<file path="config.mk">
export PLATFORM = ihp-sg13g2
export DESIGN_NAME = mips_main_control
export DESIGN_NICKNAME = d
export VERILOG_FILES = /design/src/rtl/mips_main_control.sv
export SDC_FILE = /design/constraint.sdc
export NUM_CORES = 1
export LEC_CHECK = 0
export ABC_CLOCK_PERIOD_IN_PS = 1400
export BUFFER_PORTS_ARGS = -buffer_cell sg13g2_buf_2
export CELL_PAD_IN_SITES_DETAIL_PLACEMENT = 0
export CELL_PAD_IN_SITES_GLOBAL_PLACEMENT = 2
export CORE_MARGIN = 17
export CORE_UTILIZATION = 28
export CTS_CLUSTER_SIZE = 5
export DETAILED_ROUTE_END_ITERATION = 16
export PLACE_DENSITY = 0.87
export SLEW_MARGIN = 30
export SYNTH_ARGS = -nofsm -noshare
export SYNTH_HDL_FRONTEND = slang
export SYNTH_SLANG_ARGS = --single-unit
</file>
<file path="constraint.sdc">
create_clock -name clk -period 1.4 [get_ports clk]
set_input_delay 0.07 -clock clk [delete_from_list [all_inputs] [get_ports clk]]
set_output_delay 0.07 -clock clk [all_outputs]
set_load 0.05 [all_outputs]
</file>
<file path="src/rtl/mips_main_control.sv">
// mips_main_control -- multicycle main control FSM for the MIPS datapath.
//
// Decodes IR opcode/funct and drives every datapath mux select and register
// enable, one state per clock. Also sequences the reset $29 initialisation
// and the overflow / invalid-opcode exception entry.
//
// Ports:
//   clk, reset          rising-edge clock, synchronous active-high reset
//   opcode, funct       IR[31:26], IR[5:0]
//   zero, overflow      ALU flags
//   pcWrite .. epcControl  register/memory enables
//   iord, excpControl, aluSrcA, aluSrcB, aluControl, srcWrite, srcData,
//   pcSource, lsControl    datapath mux selects
//   state_dbg           current state encoding (verification visibility)
module mips_main_control #(
    parameter int          MEM_WAIT = 2,
    parameter int unsigned SP_INIT  = 227
) (
    input  logic       clk,
    input  logic       reset,
    input  logic [5:0] opcode,
    input  logic [5:0] funct,
    input  logic       zero,
    input  logic       overflow,
    output logic       pcWrite,
    output logic       irWrite,
    output logic       memWrite,
    output logic       regWrite,
    output logic       memRegControl,
    output logic       aControl,
    output logic       bControl,
    output logic       aluOutControl,
    output logic       epcControl,
    output logic [1:0] iord,
    output logic [1:0] excpControl,
    output logic [1:0] aluSrcA,
    output logic [1:0] aluSrcB,
    output logic [2:0] aluControl,
    output logic [2:0] srcWrite,
    output logic [3:0] srcData,
    output logic [2:0] pcSource,
    output logic [1:0] lsControl,
    output logic [4:0] state_dbg
);
    typedef enum logic [4:0] {
        S_RST, S_FETCH, S_FWAIT, S_FIR, S_DECODE,
        S_R_EX, S_R_WB, S_ADDI_EX, S_I_WB,
        S_ADDR, S_SW_WR, S_LW_RD, S_LW_WAIT, S_LW_MDR, S_LW_WB,
        S_BR, S_JMP, S_JR,
        S_EXC_EPC, S_EXC_WAIT, S_EXC_MDR, S_EXC_PC
    } state_t;

    // One shared counter paces every memory wait; it restarts whenever the
    // FSM enters a wait state from a different state.
    localparam int CW = (MEM_WAIT > 1) ? $clog2(MEM_WAIT) : 1;
    localparam logic [CW-1:0] WAIT_LAST = CW'((MEM_WAIT > 0) ? MEM_WAIT - 1 : 0);

    // The $29 reset value itself is a datapath constant; it only has to fit
    // the 8-bit constant path selected by srcData=1000.
    if (SP_INIT > 32'd255) begin : g_sp_init_out_of_range
    end

    state_t          state, state_next;
    logic [CW-1:0]   cnt;
    logic [1:0]      cause, cause_next;
    logic            wait_done;
    logic            is_r_alu, is_jr, add_sub;

    assign wait_done = (cnt == WAIT_LAST);
    assign is_r_alu  = (opcode == 6'h00) &&
                       (funct == 6'h20 || funct == 6'h22 || funct == 6'h24);
    assign is_jr     = (opcode == 6'h00) && (funct == 6'h08);
    assign add_sub   = (funct == 6'h20) || (funct == 6'h22);
    assign state_dbg = state;

    always_ff @(posedge clk) begin
        if (reset) begin
            state <= S_RST;
            cnt   <= '0;
            cause <= 2'b00;
        end else begin
            state <= state_next;
            cause <= cause_next;
            if (state_next == state) cnt <= cnt + 1'b1;
            else                     cnt <= '0;
        end
    end

    // Next-state logic
    always_comb begin
        state_next = state;
        cause_next = cause;
        unique case (state)
            S_RST:     state_next = S_FETCH;
            S_FETCH:   state_next = (MEM_WAIT == 0) ? S_FIR : S_FWAIT;
            S_FWAIT:   if (wait_done) state_next = S_FIR;
            S_FIR:     state_next = S_DECODE;
            S_DECODE: begin
                if (is_r_alu)                                  state_next = S_R_EX;
                else if (is_jr)                                state_next = S_JR;
                else if (opcode == 6'h08)                      state_next = S_ADDI_EX;
                else if (opcode == 6'h23 || opcode == 6'h2B)   state_next = S_ADDR;
                else if (opcode == 6'h04 || opcode == 6'h05)   state_next = S_BR;
                else if (opcode == 6'h02)                      state_next = S_JMP;
                else begin
                    state_next = S_EXC_EPC;
                    cause_next = 2'b00;
                end
            end
            S_R_EX: begin
                if (add_sub && overflow) begin
                    state_next = S_EXC_EPC;
                    cause_next = 2'b01;
                end else state_next = S_R_WB;
            end
            S_ADDI_EX: begin
                if (overflow) begin
                    state_next = S_EXC_EPC;
                    cause_next = 2'b01;
                end else state_next = S_I_WB;
            end
            S_ADDR:     state_next = (opcode == 6'h23) ? S_LW_RD : S_SW_WR;
            S_LW_RD:    state_next = (MEM_WAIT == 0) ? S_LW_MDR : S_LW_WAIT;
            S_LW_WAIT:  if (wait_done) state_next = S_LW_MDR;
            S_LW_MDR:   state_next = S_LW_WB;
            S_EXC_EPC:  state_next = (MEM_WAIT == 0) ? S_EXC_MDR : S_EXC_WAIT;
            S_EXC_WAIT: if (wait_done) state_next = S_EXC_MDR;
            S_EXC_MDR:  state_next = S_EXC_PC;
            S_R_WB, S_I_WB, S_SW_WR, S_LW_WB, S_BR, S_JMP, S_JR, S_EXC_PC:
                        state_next = S_FETCH;
            default:    state_next = S_RST;
        endcase
    end

    // Moore outputs (BR's pcWrite additionally follows zero)
    always_comb begin
        pcWrite = 1'b0; irWrite = 1'b0; memWrite = 1'b0; regWrite = 1'b0;
        memRegControl = 1'b0; aControl = 1'b0; bControl = 1'b0;
        aluOutControl = 1'b0; epcControl = 1'b0;
        iord = 2'b00; excpControl = 2'b00; aluSrcA = 2'b00; aluSrcB = 2'b00;
        aluControl = 3'b000; srcWrite = 3'b000; srcData = 4'b0000;
        pcSource = 3'b000; lsControl = 2'b00;
        unique case (state)
            S_RST: begin
                regWrite = 1'b1; srcWrite = 3'b010; srcData = 4'b1000;
            end
            S_FIR: begin
                irWrite = 1'b1; aluSrcB = 2'b01; aluControl = 3'b001; pcWrite = 1'b1;
            end
            S_DECODE: begin
                aControl = 1'b1; bControl = 1'b1; aluSrcB = 2'b11;
                aluControl = 3'b001; aluOutControl = 1'b1;
            end
            S_R_EX: begin
                aluSrcA = 2'b01; aluOutControl = 1'b1;
                aluControl = (funct == 6'h22) ? 3'b010 :
                             (funct == 6'h24) ? 3'b011 : 3'b001;
            end
            S_R_WB: begin
                regWrite = 1'b1; srcWrite = 3'b001; srcData = 4'b1001;
            end
            S_ADDI_EX, S_ADDR: begin
                aluSrcA = 2'b01; aluSrcB = 2'b10; aluControl = 3'b001; aluOutControl = 1'b1;
            end
            S_I_WB: begin
                regWrite = 1'b1; srcData = 4'b1001;
            end
            S_SW_WR: begin
                iord = 2'b01; memWrite = 1'b1;
            end
            S_LW_RD, S_LW_WAIT: iord = 2'b01;
            S_LW_MDR:           memRegControl = 1'b1;
            S_LW_WB: begin
                srcData = 4'b0001; regWrite = 1'b1;
            end
            S_BR: begin
                aluSrcA = 2'b01; aluControl = 3'b010; pcSource = 3'b001;
                pcWrite = (opcode == 6'h04) ? zero : ~zero;
            end
            S_JMP: begin
                pcSource = 3'b010; pcWrite = 1'b1;
            end
            S_JR: begin
                pcSource = 3'b011; pcWrite = 1'b1;
            end
            S_EXC_EPC: begin
                aluSrcB = 2'b01; aluControl = 3'b010; epcControl = 1'b1;
                iord = 2'b10; excpControl = cause;
            end
            S_EXC_WAIT: begin
                iord = 2'b10; excpControl = cause;
            end
            S_EXC_MDR: begin
                memRegControl = 1'b1; iord = 2'b10; excpControl = cause;
            end
            S_EXC_PC: begin
                lsControl = 2'b10; pcSource = 3'b101; pcWrite = 1'b1;
            end
            default: ;
        endcase
    end
endmodule

</file>
==> results of run 1 <==
## sequential cells by signal, summed over array words and instances, names as in the netlist
name,cells
state_dbg,5
cause,1
cnt,1
## stage by stage
step                setup slack (ns)  TNS [ns]  instances
floorplan                   -0.04348  -0.04348        213
CTS                          0.03985         0        265
global route                0.004991         0        266
detailed placement            0.1077         0        261
finish                       0.07547         0        266
global placement              0.1448         0        261
## routing by layer
layer   vias up  part of all wire [%]  track usage [%]
Metal3       18                    44            9.048
Metal4        0                   1.6           0.1286
Metal1      808                     -                -
Metal5        -                     0                0
Metal2      689                    55            14.24
## power breakdown
group          switching [uW]  internal, uW
registers                20.3           307
clock network            52.8          80.5
logic                     418           206
total                     491           593
## logic make-up (layout without fill, tap and decap cells)
family | after synthesis | after routing | share of synthesized area, %
xor+xnor | 3 | 3 | 2.024
flops | 7 | 7 | 15.94
mux | 1 | 1 | 0.8433
buf+inv | 29 | 82 | 10.37
other cells | 2 | 14 | 0.6746
compound gates | 49 | 49 | 22.42
simple gates | 110 | 110 | 47.73
## worst paths after layout
path | from | endpoint | slack, ns
max | state_dbg[2]$_SDFF_PP0_ | cnt$_SDFF_PP0_ | 0.08
min | reset | state_dbg[3]$_SDFF_PP0_ | 0.07
max reg2reg | state_dbg[2]$_SDFF_PP0_ | cnt$_SDFF_PP0_ | 0.08
min reg2reg | cause[0]$_SDFFE_PP0P_ | cause[0]$_SDFFE_PP0P_ | 0.35
## cell type report
cell class                 instances  area share, %
timing repair buffer              67          21.22
multi-input combinational        163          58.43
clock buffer                       3          1.586
sequential                         7          12.49
inverter                          11          2.379
tie                               14          3.701
clock inverter                     1         0.1983
## Yosys cell counts, drive strengths merged, types with 4 or more instances
| master | count |
|---|---|
| a22oi | 6 |
| nand2 | 14 |
| buf | 18 |
| o21ai | 18 |
| and2 | 9 |
| nor4 | 8 |
| a21oi | 20 |
| nor3 | 10 |
| nand2b | 15 |
| inv | 11 |
| or2 | 4 |
| nor2b | 7 |
| or3 | 5 |
| nor2 | 25 |
| dfrbpq | 7 |
| nand3 | 6 |
## repair_timing
action                                  CTS  global route
pin swaps                                 0             1
endpoints found under the setup margin    1             3
hold buffers                              0             0
setup buffers                             0             1
gates resized for setup                   1             2
==> impl_metrics.csv, run 1 <==
group,metric,value,unit
timing,tightest_slew,0.2359,ns
yosys,seq_area_frac_synth,15.94,%
cts,cts_buffer_depth,2,
floorplan,die_w,121.7,um
cts,cts_root_buf,"buf_4",
yosys,synth_area,2152,um2
global_routing,grt.overflow.total,0,
critical_path,arrival,1.35,ns
worst_hold_path,min_path_type,"in2reg",
cts,clkSinkCount,7,
yosys,synth_top_cell_by_area,"dfrbpq_1",
timing,final.setup_skew,0.002810,ns
drt,wl_per_cell,23.61,um
critical_path,max_stage_delay,0.23,ns
placed_design,dpl_cell_area,2684,um2
global_routing,track_usage,5.702,%
timing,setup_viol,0,
critical_path,crit_chain,"buf_2 -> buf_1 -> nand2b_1 -> a22oi_1 -> o21ai_1 -> a221oi_1 -> a22oi_1 -> nor4_2",
critical_path,worstPathRequired,1.43,ns
timing,finalMaxSlewViolations,0,
timing,hold_slack,0.06970,ns
critical_path,ff2ff_path_depth,8,
drt,route.detailed.drc,0,
drt,via_count,1515,
critical_path,worst-path-stages,8,
timing,drv_fanout,0,
job,maxCapViolCount,0,
drt,ant_nets,0,
yosys,ys_warn_count,1,
global_routing,first_global_vias,1540,
drt,metal4WireLength,102,um
yosys,synth.distinct_cells,36,
critical_path,criticalPathCategory,"reg2reg",
critical_path,cp-start-kind,"flop",
critical_path,crit_family,"compound AO/OA/AOI/OAI gates",
global_routing,antenna_found_initial,0,
global_routing,grt_pass1_wl,9561,um
cells_and_area,final_cell_mix,"53 x buf_2, 23 x nor2_1, 18 x a21oi_1, 18 x o21ai_1",
cells_and_area,final_nets,283,
critical_path,cp-end-kind,"flop",
timing,max_freq,755.0,MHz
power_and_ir_drop,ir_drop,0.002237,V
cells_and_area,diodes,0,
drt,initialDrtViolationCount,64,
floorplan,core-area,7265,um2
yosys,synth-main-ff-cell,"dfrbpq_1",
cts,h-tree-depth,1,
floorplan,rows,22,
power_and_ir_drop,p_leak,0.2875,uW
timing,hold_viol,0,
drt,wl_metal2,3424,um
cells_and_area,layout_commonest_cell,"buf_2",
timing,rsz0062_at_grt,"false",
yosys,avgSynthCellArea,10.71,um2
floorplan,floorplan.initialDensity,29.62,%
cells_and_area,syn_to_final_growth,27.57,%
cts,cts_inserted_buffers,3,
timing,period_share,94.61,%
cells_and_area,final_area,2745,um2
cells_and_area,multi_input_area,1604,um2
drt,wl_metal3,2752,um
floorplan,die-area,14800,um2
worst_hold_path,worstHoldPathCells,2,
power_and_ir_drop,power,1085,uW
critical_path,cpMostUsedCell,"a22oi_1",
power_and_ir_drop,p_per_area,395.1,nW/um2
placed_design,io_buffers,45,
floorplan,boundaryPins,53,
critical_path,cp.buffers_inverters,2,
global_routing,grt_start_max_net_pins,9,
yosys,synth_area_leaders,"dfrbpq_1 16%, nor2_1 8.4%, a21oi_1 8.0%",
cts,clock_latency,0.16,ns
cells_and_area,final_util,37.79,%
timing,fin_crit,1.325,ns
critical_path,critPathMaxFanout,6,
timing,maxSlewHeadroom,90.59,%
placed_design,dp_hpwl,5436,um
floorplan,well_tap_count,0,
drt,post_drt_via_cell_ratio,5.695,
placed_design,gp_congestion,0.5440,
yosys,synth_top_area_share,15.94,%
cells_and_area,fillCellCount,515,
yosys,ys_seq_elements,7,
floorplan,die_y,121.7,um
cells_and_area,drive_gt1_share,26.69,%
drt,totalWireLength,6279,um
cells_and_area,ff_latch_area,342.9,um2
outcome,status,"completed",
cts,cts_tree,"done",
critical_path,crit_slowest_cell,"dfrbpq_1",
drt,first_pass_iters,4,
yosys,postSynthCellCount,201,
cts,path_clk_slew,0.04,ns
(Power assumes the default switching activity.)
==> inputs of run 2 (changes only) <==
==> constraint.sdc (replaced) <==
create_clock -name clk -period 1.4 [get_ports clk]
set_input_delay 0.21 -clock clk [delete_from_list [all_inputs] [get_ports clk]]
set_output_delay 0.21 -clock clk [all_outputs]
set_load 0.05 [all_outputs]
==> impl_metrics.csv, run 2 (synthesis gave the netlist of run 1 again) <==
group,metric,value,unit
placed_design,gp_congestion,0.5237,
critical_path,criticalPathCategory,"reg2out",
timing,drv_fanout,0,
global_routing,track_usage,5.695,%
critical_path,cp-end-kind,"output pin",
drt,via_count,1549,
power_and_ir_drop,p_leak,0.2797,uW
timing,period_share,94.66,%
critical_path,critPathMaxFanout,6,
floorplan,well_tap_count,0,
timing,maxSlewHeadroom,89.86,%
timing,final.setup_skew,0.002135,ns
floorplan,core-area,7265,um2
timing,setup_viol,0,
floorplan,floorplan.initialDensity,29.62,%
critical_path,worstPathRequired,1.19,ns
cts,cts_root_buf,"buf_4",
cells_and_area,drive_gt1_share,31.50,%
placed_design,dp_hpwl,5246,um
cells_and_area,syn_to_final_growth,34.57,%
placed_design,place_ws,0.07147,ns
cts,cts_buffer_depth,2,
outcome,status,"completed",
global_routing,grt_start_max_net_pins,9,
cells_and_area,diodes,0,
worst_hold_path,min_path_type,"in2reg",
cells_and_area,largest_reg_flops,5,
placed_design,dpl_cell_area,2732,um2
drt,initialDrtViolationCount,101,
placed_design,io_buffers,45,
drt,wl_metal2,3386,um
cts,h-tree-depth,1,
power_and_ir_drop,p_per_area,390.9,nW/um2
cts,clkSinkCount,7,
drt,wl_per_cell,22.88,um
worst_hold_path,min_from,"reset",
timing,max_freq,754.6,MHz
drt,ant_nets,0,
critical_path,r2r-end,"cnt$_SDFF_PP0_",
cts,cts_tree,"done",
timing,fin_crit,1.325,ns
timing,tightest_slew,0.2543,ns
critical_path,r2r-start,"state_dbg[0]$_SDFF_PP0_",
floorplan,die-area,14800,um2
critical_path,ff2ff_path_depth,8,
global_routing,antenna_found_initial,0,
drt,post_drt_via_cell_ratio,5.674,
cts,path_clk_slew,0.03,ns
drt,first_pass_iters,4,
cells_and_area,layout_commonest_cell,"buf_2",
cells_and_area,final_nets,290,
cts,clock_latency,0.16,ns
power_and_ir_drop,ir_drop,0.003183,V
cells_and_area,final_cell_mix,"46 x buf_2, 22 x nor2_1, 21 x buf_1",
cells_and_area,final_util,39.86,%
worst_hold_path,worstHoldPathCells,2,
drt,metal4WireLength,128,um
critical_path,cp-start-kind,"flop",
cts,cts_inserted_buffers,3,
drt,wl_metal3,2731,um
floorplan,boundaryPins,53,
job,maxCapViolCount,0,
timing,finalMaxSlewViolations,0,
floorplan,rows,22,
timing,hold_viol,0,
timing,fin_ws,0.07480,ns
global_routing,first_global_vias,1558,
drt,totalWireLength,6245,um
cts,holdBufCountCts,0,
timing,rsz0062_at_grt,"false",
floorplan,die_y,121.7,um
critical_path,reg2reg_slack,0.12,ns
global_routing,grt.overflow.total,0,
worst_hold_path,min_to,"state_dbg[4]$_SDFF_PP0_",
critical_path,arrival,1.12,ns
global_routing,grt_pass1_wl,9669,um
timing,hold_slack,0.2049,ns
cells_and_area,final_area,2896,um2
drt,route.detailed.drc,0,
floorplan,die_w,121.7,um
==> run 2: worst max-delay path by stage <==
stage                                       end  slack [ns]                     from  cells past startpoint
final                             aluControl[0]        0.07  state_dbg[1]$_SDFF_PP0_                      7
after global routing              aluControl[0]       0.002  state_dbg[1]$_SDFF_PP0_                      7
after CTS                            aluSrcB[0]        0.01  state_dbg[4]$_SDFF_PP0_                      7
after detailed placement  cause[0]$_SDFFE_PP0P_        0.07                 funct[3]                      7
after global placement    cause[0]$_SDFFE_PP0P_        0.07                 funct[3]                      7
after floorplan                     pcSource[2]       -0.14  state_dbg[3]$_SDFF_PP0_                      5
==> run 2: per-layer routing <==
| layer | GRT usage [%] | part of all wire, % |
|---|---|---|
| Metal2 | 14.47 | 54 |
| Metal3 | 8.949 | 44 |
| Metal4 | 0 | 2.0 |
| Metal5 | 0 | 0 |
==> run 2: final cells by class <==
class / instances / area [um2]
fill: 516 / 4369
multi-input combinational: 163 / 1640
timing repair buffer: 74 / 680.4
sequential: 7 / 350.2
tie: 14 / 101.6
inverter: 11 / 74.39
clock buffer: 3 / 43.55
clock inverter: 1 / 5.443
==> run 2: what timing repair did <==
action,in CTS,in global routing
pin swaps,0,2
setup endpoints to repair,5,9
resized for setup,7,15
setup buffers,0,4
cloned,0,0
==> run 2: worst max-delay path: stages (launching register included) <==
cell      delay [ns]
dfrbpq_2        0.20
buf_4           0.10
and2_2          0.10
o21ai_1         0.10
a21o_1          0.14
inv_1           0.04
or3_2           0.16
buf_4           0.11
==> run 2: per-stage QoR <==
step / total power [uW] / TNS, ns / std cells
final: 1132 / 0 / 273
after global routing: 1207 / 0 / 273
after CTS: 1101 / 0 / 269
after detailed placement: 959.1 / 0 / 265
after global placement: 959.7 / 0 / 265
after floorplan: 792.5 / -0.2706 / 213
==> run 2: report_power, final <==
group	switching, uW	internal (uW)
combinational	431	242
sequential	21.9	310
clock	46.6	80.3
